--- config.mk ---
export PLATFORM = asap7
export DESIGN_NAME = load_store_unit_flat
export DESIGN_NICKNAME = d
export VERILOG_FILES = /design/src/rtl/load_store_unit_if.sv /design/src/rtl/load_store_unit.sv /design/src/flat_wrapper.sv
export SDC_FILE = /design/constraint.sdc
export NUM_CORES = 1
export LEC_CHECK = 0
export BUFFER_PORTS_ARGS = -buffer_cell BUFx4_ASAP7_75t_R
export CAP_MARGIN = 20
export CORE_UTILIZATION = 45
export CORNER = TC
export CTS_BUF_LIST = BUFx8_ASAP7_75t_R
export CTS_CLUSTER_SIZE = 10
export DETAILED_ROUTE_END_ITERATION = 8
export GPL_ROUTABILITY_DRIVEN = 0
export GPL_TIMING_DRIVEN = 0
export PLACE_DENSITY = 0.72
export SYNTH_ARGS = -nofsm -noshare
export SYNTH_HDL_FRONTEND = slang
export SYNTH_SLANG_ARGS = --single-unit
--- constraint.sdc ---
# times in ps, capacitances in fF
create_clock -name clk_i -period 370 [get_ports clk_i]
set_input_delay 55.5 -clock clk_i [delete_from_list [all_inputs] [get_ports clk_i]]
set_output_delay 55.5 -clock clk_i [all_outputs]
set_load 2 [all_outputs]
--- src/rtl/load_store_unit_if.sv ---
// Purpose : CPU-side request/response and memory-side bus for the load/store unit.
// Latency : n/a (signal bundle only).
// Backpressure: the CPU holds req_valid_i until done_o; the memory completes with mem_ack_i.
// Ports   : req_valid_i, mem_wr_en_i, funct3_i, addr_i, wr_data_i -> LSU (CPU request)
//           rd_data_o, done_o, err_o, stall_o                      <- LSU (CPU response)
//           mem_req_o, mem_we_o, mem_addr_o, mem_wdata_o, mem_be_o <- LSU (memory request)
//           mem_ack_i, mem_rdata_i                                 -> LSU (memory response)
interface load_store_unit_if;
  logic        req_valid_i;
  logic        mem_wr_en_i;
  logic [2:0]  funct3_i;
  logic [31:0] addr_i;
  logic [31:0] wr_data_i;
  logic [31:0] rd_data_o;
  logic        done_o;
  logic        err_o;
  logic        stall_o;
  logic        mem_req_o;
  logic        mem_we_o;
  logic [31:0] mem_addr_o;
  logic [31:0] mem_wdata_o;
  logic [3:0]  mem_be_o;
  logic        mem_ack_i;
  logic [31:0] mem_rdata_i;

  // LSU view
  modport slave (
    input  req_valid_i, mem_wr_en_i, funct3_i, addr_i, wr_data_i,
    input  mem_ack_i, mem_rdata_i,
    output rd_data_o, done_o, err_o, stall_o,
    output mem_req_o, mem_we_o, mem_addr_o, mem_wdata_o, mem_be_o
  );

  // CPU + memory view
  modport master (
    output req_valid_i, mem_wr_en_i, funct3_i, addr_i, wr_data_i,
    output mem_ack_i, mem_rdata_i,
    input  rd_data_o, done_o, err_o, stall_o,
    input  mem_req_o, mem_we_o, mem_addr_o, mem_wdata_o, mem_be_o
  );
endinterface

--- src/rtl/load_store_unit.sv ---
// Purpose : RV32I load/store unit: lane enables, store replication, load extraction, timeout.
// Latency : 3 cycles accept->done_o with an immediate ack; 2 for rejected (illegal/misaligned) accesses.
// Backpressure: stall_o holds the pipeline until done_o; waits on mem_ack_i up to TIMEOUT_CYCLES.
// Ports   : clk_i, rst_n_i (sync, active-low); bus = load_store_unit_if.slave (CPU + memory sides).
module load_store_unit #(
  parameter int unsigned TIMEOUT_CYCLES = 64
) (
  input  logic             clk_i,
  input  logic             rst_n_i,
  load_store_unit_if.slave bus
);

  localparam logic [7:0] L_TIMEOUT = 8'(TIMEOUT_CYCLES);

  localparam logic [2:0] F_B  = 3'b000;
  localparam logic [2:0] F_H  = 3'b001;
  localparam logic [2:0] F_W  = 3'b010;
  localparam logic [2:0] F_BU = 3'b100;
  localparam logic [2:0] F_HU = 3'b101;

  typedef enum logic [1:0] {S_IDLE, S_REQ, S_RESP} state_t;

  state_t      r_state, w_state_nxt;
  logic        r_done, r_err, r_mem_req, r_mem_we;
  logic [31:0] r_rd_data, r_mem_addr, r_mem_wdata;
  logic [3:0]  r_mem_be;
  logic [2:0]  r_funct3;
  logic [1:0]  r_addr_lo;
  logic [7:0]  r_cnt;

  logic        w_bad, w_accept, w_reject, w_ack_done, w_timeout;
  logic [7:0]  w_cnt_inc;
  logic [3:0]  w_be;
  logic [31:0] w_wdata, w_load;
  logic [7:0]  w_byte;
  logic [15:0] w_half;

  // Request decode: illegal funct3 or misaligned halfword/word is rejected without a memory access.
  always_comb begin
    w_bad = 1'b0;
    case (bus.funct3_i)
      F_B, F_BU: w_bad = 1'b0;
      F_H, F_HU: w_bad = bus.addr_i[0];
      F_W:       w_bad = (bus.addr_i[1:0] != 2'b00);
      default:   w_bad = 1'b1;
    endcase
  end

  // Lane enables and store-data replication so every byte lane carries the right data.
  always_comb begin
    w_be    = 4'b1111;
    w_wdata = bus.wr_data_i;
    case (bus.funct3_i)
      F_B, F_BU: begin
        w_be    = 4'b0001 << bus.addr_i[1:0];
        w_wdata = {4{bus.wr_data_i[7:0]}};
      end
      F_H, F_HU: begin
        w_be    = 4'b0011 << {bus.addr_i[1], 1'b0};
        w_wdata = {2{bus.wr_data_i[15:0]}};
      end
      default: begin
        w_be    = 4'b1111;
        w_wdata = bus.wr_data_i;
      end
    endcase
  end

  // Load extraction uses the registered request fields since the CPU inputs may not be trusted mid-access.
  always_comb begin
    w_byte = bus.mem_rdata_i[7:0];
    case (r_addr_lo)
      2'd0:    w_byte = bus.mem_rdata_i[7:0];
      2'd1:    w_byte = bus.mem_rdata_i[15:8];
      2'd2:    w_byte = bus.mem_rdata_i[23:16];
      default: w_byte = bus.mem_rdata_i[31:24];
    endcase
    w_half = r_addr_lo[1] ? bus.mem_rdata_i[31:16] : bus.mem_rdata_i[15:0];
    case (r_funct3)
      F_B:     w_load = {{24{w_byte[7]}}, w_byte};
      F_H:     w_load = {{16{w_half[15]}}, w_half};
      F_BU:    w_load = {24'd0, w_byte};
      F_HU:    w_load = {16'd0, w_half};
      default: w_load = bus.mem_rdata_i;
    endcase
  end

  // Saturating wait counter increment.
  assign w_cnt_inc = (r_cnt == 8'hFF) ? r_cnt : r_cnt + 8'd1;

  always_ff @(posedge clk_i) begin
    if (!rst_n_i) r_state <= S_IDLE;
    else          r_state <= w_state_nxt;
  end

  always_comb begin
    w_state_nxt = r_state;
    w_accept    = 1'b0;
    w_reject    = 1'b0;
    w_ack_done  = 1'b0;
    w_timeout   = 1'b0;
    case (r_state)
      S_IDLE: begin
        if (bus.req_valid_i) begin
          w_accept    = ~w_bad;
          w_reject    = w_bad;
          w_state_nxt = w_bad ? S_RESP : S_REQ;
        end
      end
      S_REQ: begin
        // An ack wins over a timeout landing in the same cycle.
        if (bus.mem_ack_i) begin
          w_ack_done  = 1'b1;
          w_state_nxt = S_RESP;
        end else if (w_cnt_inc >= L_TIMEOUT) begin
          w_timeout   = 1'b1;
          w_state_nxt = S_RESP;
        end
      end
      default: w_state_nxt = S_IDLE;
    endcase
  end

  always_ff @(posedge clk_i) begin
    if (!rst_n_i) begin
      r_done      <= 1'b0;
      r_err       <= 1'b0;
      r_mem_req   <= 1'b0;
      r_mem_we    <= 1'b0;
      r_rd_data   <= 32'd0;
      r_mem_addr  <= 32'd0;
      r_mem_wdata <= 32'd0;
      r_mem_be    <= 4'd0;
      r_funct3    <= 3'd0;
      r_addr_lo   <= 2'd0;
      r_cnt       <= 8'd0;
    end else begin
      // done/err are single-cycle pulses
      r_done <= 1'b0;
      r_err  <= 1'b0;
      if (w_accept) begin
        r_mem_req   <= 1'b1;
        r_mem_we    <= bus.mem_wr_en_i;
        r_mem_addr  <= {bus.addr_i[31:2], 2'b00};
        r_mem_wdata <= w_wdata;
        r_mem_be    <= w_be;
        r_funct3    <= bus.funct3_i;
        r_addr_lo   <= bus.addr_i[1:0];
        r_cnt       <= 8'd0;
      end
      if (w_reject || w_timeout) begin
        r_done    <= 1'b1;
        r_err     <= 1'b1;
        r_rd_data <= 32'd0;
      end
      if (w_ack_done) begin
        r_done <= 1'b1;
        if (!r_mem_we) r_rd_data <= w_load;
      end
      if (w_ack_done || w_timeout) begin
        r_mem_req <= 1'b0;
        r_mem_we  <= 1'b0;
      end else if (r_state == S_REQ) begin
        r_cnt <= w_cnt_inc;
      end
    end
  end

  assign bus.rd_data_o   = r_rd_data;
  assign bus.done_o      = r_done;
  assign bus.err_o       = r_err;
  assign bus.stall_o     = bus.req_valid_i & ~r_done;
  assign bus.mem_req_o   = r_mem_req;
  assign bus.mem_we_o    = r_mem_we;
  assign bus.mem_addr_o  = r_mem_addr;
  assign bus.mem_wdata_o = r_mem_wdata;
  assign bus.mem_be_o    = r_mem_be;

endmodule

--- src/flat_wrapper.sv ---
// flat-port wrapper written by rule: the top's interface ports become plain ports
module load_store_unit_flat 
#(
  parameter int unsigned TIMEOUT_CYCLES = 64
)
  (clk_i, rst_n_i, bus_req_valid_i, bus_mem_wr_en_i, bus_funct3_i, bus_addr_i, bus_wr_data_i, bus_mem_ack_i, bus_mem_rdata_i, bus_rd_data_o, bus_done_o, bus_err_o, bus_stall_o, bus_mem_req_o, bus_mem_we_o, bus_mem_addr_o, bus_mem_wdata_o, bus_mem_be_o);
  load_store_unit_if bus_i ();
  input  logic clk_i;
  input  logic rst_n_i;
  input wire logic [$bits(bus_i.req_valid_i)-1:0] bus_req_valid_i;
  input wire logic [$bits(bus_i.mem_wr_en_i)-1:0] bus_mem_wr_en_i;
  input wire logic [$bits(bus_i.funct3_i)-1:0] bus_funct3_i;
  input wire logic [$bits(bus_i.addr_i)-1:0] bus_addr_i;
  input wire logic [$bits(bus_i.wr_data_i)-1:0] bus_wr_data_i;
  input wire logic [$bits(bus_i.mem_ack_i)-1:0] bus_mem_ack_i;
  input wire logic [$bits(bus_i.mem_rdata_i)-1:0] bus_mem_rdata_i;
  output wire logic [$bits(bus_i.rd_data_o)-1:0] bus_rd_data_o;
  output wire logic [$bits(bus_i.done_o)-1:0] bus_done_o;
  output wire logic [$bits(bus_i.err_o)-1:0] bus_err_o;
  output wire logic [$bits(bus_i.stall_o)-1:0] bus_stall_o;
  output wire logic [$bits(bus_i.mem_req_o)-1:0] bus_mem_req_o;
  output wire logic [$bits(bus_i.mem_we_o)-1:0] bus_mem_we_o;
  output wire logic [$bits(bus_i.mem_addr_o)-1:0] bus_mem_addr_o;
  output wire logic [$bits(bus_i.mem_wdata_o)-1:0] bus_mem_wdata_o;
  output wire logic [$bits(bus_i.mem_be_o)-1:0] bus_mem_be_o;
  assign bus_i.req_valid_i = bus_req_valid_i;
  assign bus_i.mem_wr_en_i = bus_mem_wr_en_i;
  assign bus_i.funct3_i = bus_funct3_i;
  assign bus_i.addr_i = bus_addr_i;
  assign bus_i.wr_data_i = bus_wr_data_i;
  assign bus_i.mem_ack_i = bus_mem_ack_i;
  assign bus_i.mem_rdata_i = bus_mem_rdata_i;
  assign bus_rd_data_o = bus_i.rd_data_o;
  assign bus_done_o = bus_i.done_o;
  assign bus_err_o = bus_i.err_o;
  assign bus_stall_o = bus_i.stall_o;
  assign bus_mem_req_o = bus_i.mem_req_o;
  assign bus_mem_we_o = bus_i.mem_we_o;
  assign bus_mem_addr_o = bus_i.mem_addr_o;
  assign bus_mem_wdata_o = bus_i.mem_wdata_o;
  assign bus_mem_be_o = bus_i.mem_be_o;
  load_store_unit #(.TIMEOUT_CYCLES(TIMEOUT_CYCLES)) u_core (.clk_i(clk_i), .rst_n_i(rst_n_i), .bus(bus_i));
endmodule
Word-level counts from Yosys, hierarchy flattened
Cells that the tools add are included.
- register bits: 117
- input bits: 104
- output and inout bits: 105
- word-level logic and storage cells: 73
- $add $sub $neg: 1
- order comparisons: 1
- equality and inequality tests: 13
- shift operators: 2
- multiplexer cells: 29
- bitwise operators: 4
- reductions and logical operators: 11
- operators with widths (operator ; count):
    one-hot mux 32 bit (4 select lines) ; 1
    two-way mux 32 bit ; 3
    one-hot mux 32 bit (2 select lines) ; 1
    two-way mux 8 bit ; 4
    one-hot mux 8 bit (3 select lines) ; 1
    two-way mux 16 bit ; 1
    equality test 3 bit (second input constant) ; 4
    two-way mux 1 bit ; 11
    adder 8 x 1 -> 8 bit (second input constant) ; 1
    equality test 8 bit (second input constant) ; 1
    greater-or-equal comparator 8 x 7 -> 1 bit (second input constant) ; 1
    two-way mux 2 bit ; 4
    one-hot mux 4 bit (2 select lines) ; 1
    equality test 3 x 1 -> 1 bit (second input constant) ; 2
    zero test 3 bit ; 2
    OR reduction 2 bit ; 3
    equality test 2 x 1 -> 1 bit (second input constant) ; 2
    zero test 2 bit ; 2
    one-hot mux 2 bit (2 select lines) ; 1
    << shifter 1 x 2 -> 4 bit (first input constant) ; 1
    << shifter 2 x 2 -> 4 bit (first input constant) ; 1
    equality test 3 x 2 -> 1 bit (second input constant) ; 1
    != test 3 x 2 -> 1 bit (second input constant) ; 1
    inverter 1 bit ; 3
    7 further kinds ; 8

Longest topological paths before layout
Gate-level depths: netlist of the first run.
- depth after elaboration: 10
- mapped depth: 7
- mapped depth without buffers: 5

Worst setup path before layout of the first run
Ideal clock, no wire load.
- path type: flip-flop to flip-flop
- from: register u_core.r_addr_lo[1]
- to: register u_core.r_rd_data[22], in the netlist u_core.bus.rd_data_o[22]
- library setup time: 17.6 ps
- data arrival time: 259.3 ps
- data required time: 352.4 ps
- setup slack: 93.1 ps
- stages on the path, launching flop included: 8
- path buffers: 3
- period minus slack after synthesis: 276.9 ps
- cell sequence: DFFHQNx1 -> BUFx6f -> OA211x2 -> OR4x1 -> BUFx6f -> NAND3x2 -> BUFx6f -> OA22x2
- cells in the longest elaborated chain, start to end: 5
- elaborated cells on any way between the ends: 8
- classes of those cells: eq/ne (2); mux (5); reduce/logical (1)
- ends and longest elaborated chain (what ; RTL line ; text):
    start: declaration ; load_store_unit.sv:28 ; logic [1:0] r_addr_lo;
    start signal: assignment ; load_store_unit.sv:148 ; r_addr_lo <= bus.addr_i[1:0];
    equality test 2 bit (tied with other cells) ; load_store_unit.sv:72 ; case (r_addr_lo)
    one-hot mux 8 bit (3 select lines) ; load_store_unit.sv:72 ;
    one-hot mux 32 bit (4 select lines) * ; load_store_unit.sv:79 ; case (r_funct3)
    two-way mux 32 bit * ; load_store_unit.sv:158 ; if (!r_mem_we) r_rd_data <= w_load;
    two-way mux 32 bit * ; load_store_unit.sv:156 ; if (w_ack_done) begin
    end signal: assignment ; load_store_unit.sv:158 ;
    end: declaration ; load_store_unit.sv:25 ; logic [31:0] r_rd_data, r_mem_addr, r_mem_wdata;
Every way passes the cells marked *; elsewhere a longest branch is shown, timed or not.
A chain may end at the register's enable or synchronous reset.

Final worst setup path of the first run
- from: register u_core.r_addr_lo[1]
- to: register u_core.r_rd_data[27], in the netlist u_core.bus.rd_data_o[27]
Same word-level chain as after synthesis.

==> results of run 1 <==
[flip-flops by register name, indices dropped and copies added (netlist names)]
| register | flops |
|---|---|
| u_core.bus.mem_be_o | 4 |
| u_core.bus.mem_we_o | 1 |
| u_core.bus.mem_req_o | 1 |
| u_core.r_funct3 | 3 |
| u_core.r_state | 2 |
| u_core.bus.rd_data_o | 32 |
| u_core.bus.done_o | 1 |
| u_core.bus.err_o | 1 |
| u_core.bus.mem_wdata_o | 32 |
| u_core.r_addr_lo | 2 |
| u_core.r_cnt | 8 |
| u_core.bus.mem_addr_o | 30 |
[cells in the final DEF, fill, tap and decap left out, types with 2 or more instances in the layout]
| master | instances |
|---|---|
| AO22x1 | 8 |
| OA22x2 | 16 |
| AO31x2 | 7 |
| AO32x1 | 16 |
| AND2x2 | 48 |
| NOR2x1 | 21 |
| OR2x2 | 19 |
| BUFx2 | 31 |
| AOI21x1 | 3 |
| NAND2x1 | 31 |
| DFFHQNx1 | 117 |
| INVx2 | 5 |
| OAI21x1 | 2 |
| BUFx8 | 20 |
| OR3x1 | 8 |
| OR4x1 | 4 |
| INVx1 | 129 |
| TIELOx1 | 2 |
| OA211x2 | 37 |
| AND3x1 | 10 |
| BUFx6f | 7 |
| OA21x2 | 33 |
| AO22x2 | 29 |
| BUFx4 | 206 |
| BUFx3 | 5 |
| AO21x1 | 70 |
[final cells by class]
type                            count  area, sq um
Sequential cell                   117         34.1
Clock buffer                       20         3.50
Timing Repair Buffer              206         21.0
Buffer                             43         3.72
Fill cell                         981         67.8
Tap cell                           98         2.86
Inverter                          125         5.48
Clock inverter                     10        0.525
Multi-Input combinational cell    372         39.5
Tie cell                            2       0.0875
[cells in the mapped netlist, drive strengths merged]
| master | count | area [sq um] |
|---|---|---|
| OA21 | 33 | 3.37 |
| NOR3 | 1 | 0.160 |
| OA211 | 37 | 4.32 |
| AO32 | 16 | 1.87 |
| BUF | 43 | 3.72 |
| AOI21 | 3 | 0.350 |
| OAI21 | 2 | 0.233 |
| NAND2 | 31 | 2.71 |
| XOR2 | 1 | 0.160 |
| AND4 | 1 | 0.102 |
| AND5 | 1 | 0.117 |
| AND3 | 11 | 1.08 |
| OR3 | 8 | 0.700 |
| AO22 | 37 | 5.28 |
| OR2 | 19 | 1.66 |
| DFFHQN | 117 | 34.1 |
| TIELO | 1 | 0.0437 |
| AND2 | 48 | 4.20 |
| NOR2 | 21 | 1.84 |
| OA22 | 16 | 2.33 |
| AO21 | 71 | 6.23 |
| AO211 | 1 | 0.233 |
| AO31 | 7 | 1.63 |
| INV | 125 | 5.48 |
| NAND3 | 2 | 0.452 |
| OR4 | 5 | 0.525 |
[final timing paths]
kind / startpoint / to / slack (ps) / cells after the start
max: u_core.r_addr_lo[1] / u_core.bus.rd_data_o[27] / 74 / 7
min reg2reg: u_core.r_cnt[5] / u_core.r_cnt[5] / 53 / 1
max reg2reg: u_core.r_addr_lo[1] / u_core.bus.rd_data_o[27] / 74 / 7
min: bus_addr_i[28] / u_core.bus.mem_addr_o[28] / 24 / 2
[power by group]
group / switching (uW) / total (uW) / internal, uW
combinational: 92.9 / 209 / 116
clock: 138 / 325 / 187
sequential: 6.93 / 412 / 405
[worst max-delay path, cell delays in order, from the launching register on]
cell	delay (ps)
DFFHQNx1	66
BUFx6f	33
OA211x2	35
OR4x1	40
BUFx6f	27
NAND3x2	26
BUFx6f	28
OA22x2	24
[cell families after synthesis]
group                  synth area share [%]
AO/OA/AOI/OAI                          31.2
XOR/XNOR                              0.193
buffers and inverters                  11.1
flip-flops                             41.2
other                                0.0528
AND/OR/NAND/NOR                        16.3
[per-layer routing]
metal,GRT usage [%],vias to the layer above
M1,-,2653
M2,22.0,3379
M3,18.9,471
M4,5.14,131
M5,4.75,0
M6,0,0
M7,0,-
[metrics by stage]
stage | area, sq um | instances | hold WS, ps
2_1_floorplan | 82.9 | 659 | 51.4
3_3_place_gp | 107 | 963 | 53.2
3_5_place_dp | 107 | 963 | 53.7
4_1_cts | 111 | 993 | 22.0
5_1_grt | 111 | 993 | 20.2
6_report | 111 | 993 | 23.6
==> key figures, run 1 <==
STA
  – Fin crit share: 79.9%
  – Final hold vios: 0
  – # setup viols final: 0
  – F_max: roughly 3400 MHz
  – Total Neg Setup Slack: 0 ps
  – Minimum clock period: 296 ps
  – Max-slew headroom: 73.8%
  – Final Max Tran Viols: 0
  – RSZ-0062 raised after global routing: no
  – Least-Margin Pin Slew: between 80 and 90 ps
  – Fin worst setup slack: approximately 74 ps
  – Clock Skew: ~3.7 ps

Clocking
  – CTS root buf: BUFx8
  – Hold-fix buffers, CTS: 0
  – Cts bufs inserted: 17
  – CTS tree: done
  – Clock sinks: 117
  – Worst-Skew Late Latency: 61 ps
  – Clock transition at the registers of the reported paths: 14 ps
  – Setup bufs post-CTS: 0
  – PostCTS Resize Cnt: 0
  – H-tree depth: 4
  – CTS Buffer Depth: 2

Die
  – # IOs: 209
  – Die H: ~16 um
  – Width of the die: between 15 and 20 um
  – Core area: 179 sq um
  – Die area: 243 sq um
  – Starting Density: 46.4%
  – Core Rows: between 40 and 50

Yosys
  – Post-synthesis cell type count: 34
  – Syn. warnings: 1
  – Cell Area, Synth: 82.9 sq um
  – Post-synthesis cell count: 658
  – Synth Area per Inst: ~0.13 sq um
  – Yosys reg bits: 117
  – Sequential share of the synthesized area: about two fifths

Global routing
  – First-pass GRT wire length: 3.22 mm
  – GRT Residual Overflow: 0
  – Vias in the first global route: 6597
  – Pin count of the biggest net entering global routing: 17
  – Tot GR Track Use: 10.3%

Cells and area
  – Antenna diode count: 0
  – Share of layout cells above drive strength 1: 52.5%
  – Final design utilization: between 60% and 70%
  – Area growth, synth to finish: 33.7%
  – Layout Nets: 988

Detailed routing
  – M2 Routed Length: 771 um
  – WL M3: 887 um
  – Highest metal used: M5
  – WL M4: 253 um
  – Detail Route Antenna Nets: 0
  – Routed WL: 2.05 mm
  – Starting DRC count in detailed routing: 131
  – Vias: 6634
  – Drt pass-1 iters: 4
  – Vias per inst: around 6.7
  – Remaining DRCs: 0
  – DR WL/cell: roughly 2.1 um

Power and ir drop
  – Peak supply drop: around 2400 uV
  – Pwr dens: 8530 nW/um^2
  – Leak Pwr: around 0.11 uW
  – Pwr Total: about 950 uW

Min path
  – Worst Hold Class: in -> reg

Critical path
  – Biggest fanout along the worst timing path: 10
  – CP Class: reg -> reg
  – WP data arrival: 344 ps
  – Worst Setup Start Kind: flip-flop
  – Data required, critical path: 418 ps
  – Critical Path End Type: flip-flop

Placed design
  – Place WS: about 61 ps
  – PortBufs: 206
  – HPWL after DPL: approximately 1.6 mm

Run
  – Max-cap violations: 0

Outcome
  – Run status: complete, no violations
Note: power is estimated with default switching activity, not from simulation.
==> run 2: changes to the inputs <==
--- a/config.mk
+++ b/config.mk
@@ -14,7 +14,7 @@
 export DETAILED_ROUTE_END_ITERATION = 8
 export GPL_ROUTABILITY_DRIVEN = 0
 export GPL_TIMING_DRIVEN = 0
-export PLACE_DENSITY = 0.72
+export PLACE_DENSITY = 0.75
 export SYNTH_ARGS = -nofsm -noshare
 export SYNTH_HDL_FRONTEND = slang
 export SYNTH_SLANG_ARGS = --single-unit
==> constraint.sdc (replaced) <==
# times in ps, capacitances in fF
create_clock -name clk_i -period 240 [get_ports clk_i]
set_input_delay 36 -clock clk_i [delete_from_list [all_inputs] [get_ports clk_i]]
set_output_delay 36 -clock clk_i [all_outputs]
set_load 2 [all_outputs]
==> run 2 against run 1 <==
  * The run now ends with setup timing unresolved
  * Sequential power rose by 54%
  * Non-clock buffer count rose by 34
  * Final area rose by 6.4%
  * Final cell count rose by 3.5%
  * Total power rose by 60%
  * First-iteration DRC count fell by 2.3%
  * Clock skew fell by 0.18 ps
  * Setup slack got worse by 110 ps
  * Largest cell class unchanged
  * Largest power group unchanged
==> key figures, run 2 (synthesis results as in run 1) <==
Outcome
  – Run status: finished, violations left (was complete, no violations)
  – Failing checks: setup timing

STA
  – Fin worst setup slack: -30.6 ps (was 74.4 ps)
  – Max-slew headroom: 76.9% (was 73.8%)
  – # setup viols final: 78 (was 0)
  – RSZ-0062 raised after global routing: yes (was no)
  – F_max: 3700 MHz (was 3380 MHz)
  – Least-Margin Pin Slew: 74.0 ps (was 83.7 ps)
  – Final hold vios: 0 (unchanged)
  – Fin crit share: 113% (was 79.9%)
  – Final Max Tran Viols: 0 (unchanged)
  – Clock Skew: 3.52 ps (was 3.70 ps)
  – Minimum clock period: 271 ps (was 296 ps)

Clocking
  – Worst-Skew Late Latency: 61 ps (about the same)
  – Clock transition at the registers of the reported paths: 15 ps (was 14 ps)
  – H-tree depth: 4 (unchanged)
  – CTS Buffer Depth: 2 (unchanged)
  – Cts bufs inserted: 17 (unchanged)
  – CTS tree: done (unchanged)
  – Hold-fix buffers, CTS: 0 (unchanged)
  – CTS root buf: BUFx8 (unchanged)
  – Clock sinks: 117 (unchanged)

Min path
  – Worst hold endpoint: u_core.bus.mem_addr_o[23] (was u_core.bus.mem_addr_o[28])
  – Worst Hold Class: in -> reg (unchanged)
  – Hold Path Depth: 2 (unchanged)
  – Min-delay src: bus_addr_i[23] (was bus_addr_i[28])

Die
  – Starting Density: 46.4% (unchanged)
  – Die area: 243 sq um (unchanged)
  – Core Rows: 49 (unchanged)
  – Die H: 15.6 um (unchanged)
  – Core area: 179 sq um (unchanged)
  – Width of the die: 15.6 um (unchanged)
  – # IOs: 209 (unchanged)

Cells and area
  – FILL cells: 935 (was 981)
  – Layout Nets: 1022 (was 988)
  – Area growth, synth to finish: 42.2% (was 33.7%)
  – Most common cell after layout, fill and taps aside: BUFx4 (unchanged)
  – Commonest non-fill, non-tap cells in the layout: BUFx4, INVx1, DFFHQNx1 (unchanged)
  – Finished Layout Cells: 1028 (was 993)
  – Final design utilization: 66.0% (was 62.1%)
  – Antenna diode count: 0 (unchanged)
  – Share of layout cells above drive strength 1: 56.6% (was 52.5%)

Critical path
  – Reg2reg start: u_core.r_addr_lo[1] (unchanged)
  – Reg-to-reg slack, setup: -31 ps (was 74 ps)
  – WP data arrival: 319 ps (was 344 ps)
  – WP depth: 7 (unchanged)
  – Critical Path End Type: flip-flop (unchanged)
  – Worst reg2reg path depth: 7 (unchanged)
  – Worst Setup Start Kind: flip-flop (unchanged)
  – CP Class: reg -> reg (unchanged)
  – Largest stage delay, worst path: 68 ps (was 66 ps)
  – Biggest fanout along the worst timing path: 5 (was 10)
  – Data required, critical path: 288 ps (was 418 ps)
  – Most frequent CP cell: BUFx6f (unchanged)
  – Family with the most delay on the worst path: simple AND/OR/NAND/NOR gates (was buffers and inverters)
  – RR Endpoint: u_core.bus.rd_data_o[23] (was u_core.bus.rd_data_o[27])
  – Crit path buf inv count: 3 (unchanged)
  – Critical path cell sequence: BUFx6f, BUFx4f, OA21x2, OR4x2, NAND3x2, BUFx6f, OA22x2 (was BUFx6f, OA211x2, OR4x1, BUFx6f, NAND3x2, BUFx6f, OA22x2)
  – CP max-delay cell: DFFHQNx1 (unchanged)

Detailed routing
  – DR WL/cell: 2.08 um (was 2.06 um)
  – Routed WL: 2.14 mm (was 2.05 mm)
  – Vias: 6876 (was 6634)
  – Remaining DRCs: 0 (unchanged)
  – Drt pass-1 iters: 3 (was 4)
  – Vias per inst: 6.69 (was 6.68)
  – Detail Route Antenna Nets: 0 (unchanged)
  – Starting DRC count in detailed routing: 128 (was 131)

Global routing
  – GRT Residual Overflow: 0 (unchanged)
  – Pin count of the biggest net entering global routing: 17 (unchanged)
  – Tot GR Track Use: 10.6% (was 10.3%)
  – Vias in the first global route: 6835 (was 6597)
  – First-pass GRT wire length: 3.33 mm (was 3.22 mm)

Power and ir drop
  – Peak supply drop: 4570 uV (was 2380 uV)
  – Leak Pwr: 0.129 uW (was 0.114 uW)
  – Pwr dens: 12800 nW/um^2 (was 8530 nW/um^2)
  – Pwr Total: 1510 uW (was 945 uW)

Run
  – Max-cap violations: 0 (unchanged)

Placed design
  – PortBufs: 206 (unchanged)
  – HPWL after DPL: 1.64 mm (about the same)
  – Placed instance count: 963 (unchanged)
[run 2: cell count changes in the layout (fill, tap and decap cells not counted), sizes merged]
cell,change
BUF,+33
INV,+2
[run 2: stage by stage]
step / instance area (sq um) / hold slack, ps / TNS [ps] / worst slack (ps)
after floorplan: 83.1 / 44.6 / -527 / -36.9
after global placement: 107 / 53.1 / -3339 / -52.4
after detailed placement: 107 / 53.0 / -3587 / -56.9
after CTS: 114 / 2.28 / -781 / -30.5
after global routing: 118 / 0.602 / -1613 / -37.6
final: 118 / 3.54 / -1071 / -30.6
[run 2: cell type report]
| type | instances | area, sq um | share of cell area, % |
|---|---|---|---|
| tap | 98 | 2.86 | 2.42 |
| multi-input combinational | 372 | 40.2 | 34.1 |
| sequential | 117 | 34.1 | 28.9 |
| timing repair buffer | 240 | 25.7 | 21.8 |
| inverter | 125 | 5.53 | 4.69 |
| clock buffer | 19 | 3.32 | 2.82 |
| buffer | 43 | 5.32 | 4.51 |
| clock inverter | 12 | 0.773 | 0.655 |
| tie | 2 | 0.0875 | 0.0742 |
[run 2: report_power, final]
part           switching, uW  total, uW  internal (uW)
Clock                    227        508            281
Combinational            156        370            214
Sequential              10.6        634            623
[run 2: worst max path at each step]
stage,from,end,slack [ps]
after floorplan,u_core.r_addr_lo[1],u_core.bus.rd_data_o[22],-37
after global placement,u_core.r_addr_lo[1],u_core.bus.rd_data_o[25],-52
after detailed placement,u_core.r_addr_lo[1],u_core.bus.rd_data_o[27],-57
after CTS,u_core.r_addr_lo[1],u_core.bus.rd_data_o[27],-30
after global routing,u_core.r_addr_lo[1],u_core.bus.rd_data_o[16],-38
final,u_core.r_addr_lo[1],u_core.bus.rd_data_o[23],-31
[run 2: worst register-to-register path, delay by kind of cell (launching register included)]
family	cells	stage delay (ps)
flops	1	68
buf+inv	3	70
simple gates	2	72
compound gates	2	49
[run 2: timing repair]
| action | 4_1_cts | 5_1_grt |
|---|---|---|
| setup endpoints to repair | 70 | 87 |
| setup buffers | 14 | 14 |
| gates resized for setup | 29 | 51 |
| hold endpoints to repair | 0 | 0 |
| pin swaps | 16 | 47 |
| cloned | 2 | 4 |
[run 2: per-layer routing]
layer | part of all wire [%] | GRT usage (%) | routed length, um | vias up
M7 | 0 | 0 | 0 | -
M6 | 0 | 0 | 0 | 0
M5 | 5.6 | 4.28 | 119 | 0
M4 | 12 | 5.63 | 261 | 126
M3 | 46 | 20.3 | 980 | 511
M2 | 36 | 22.0 | 780 | 3516
M1 | - | - | - | 2723
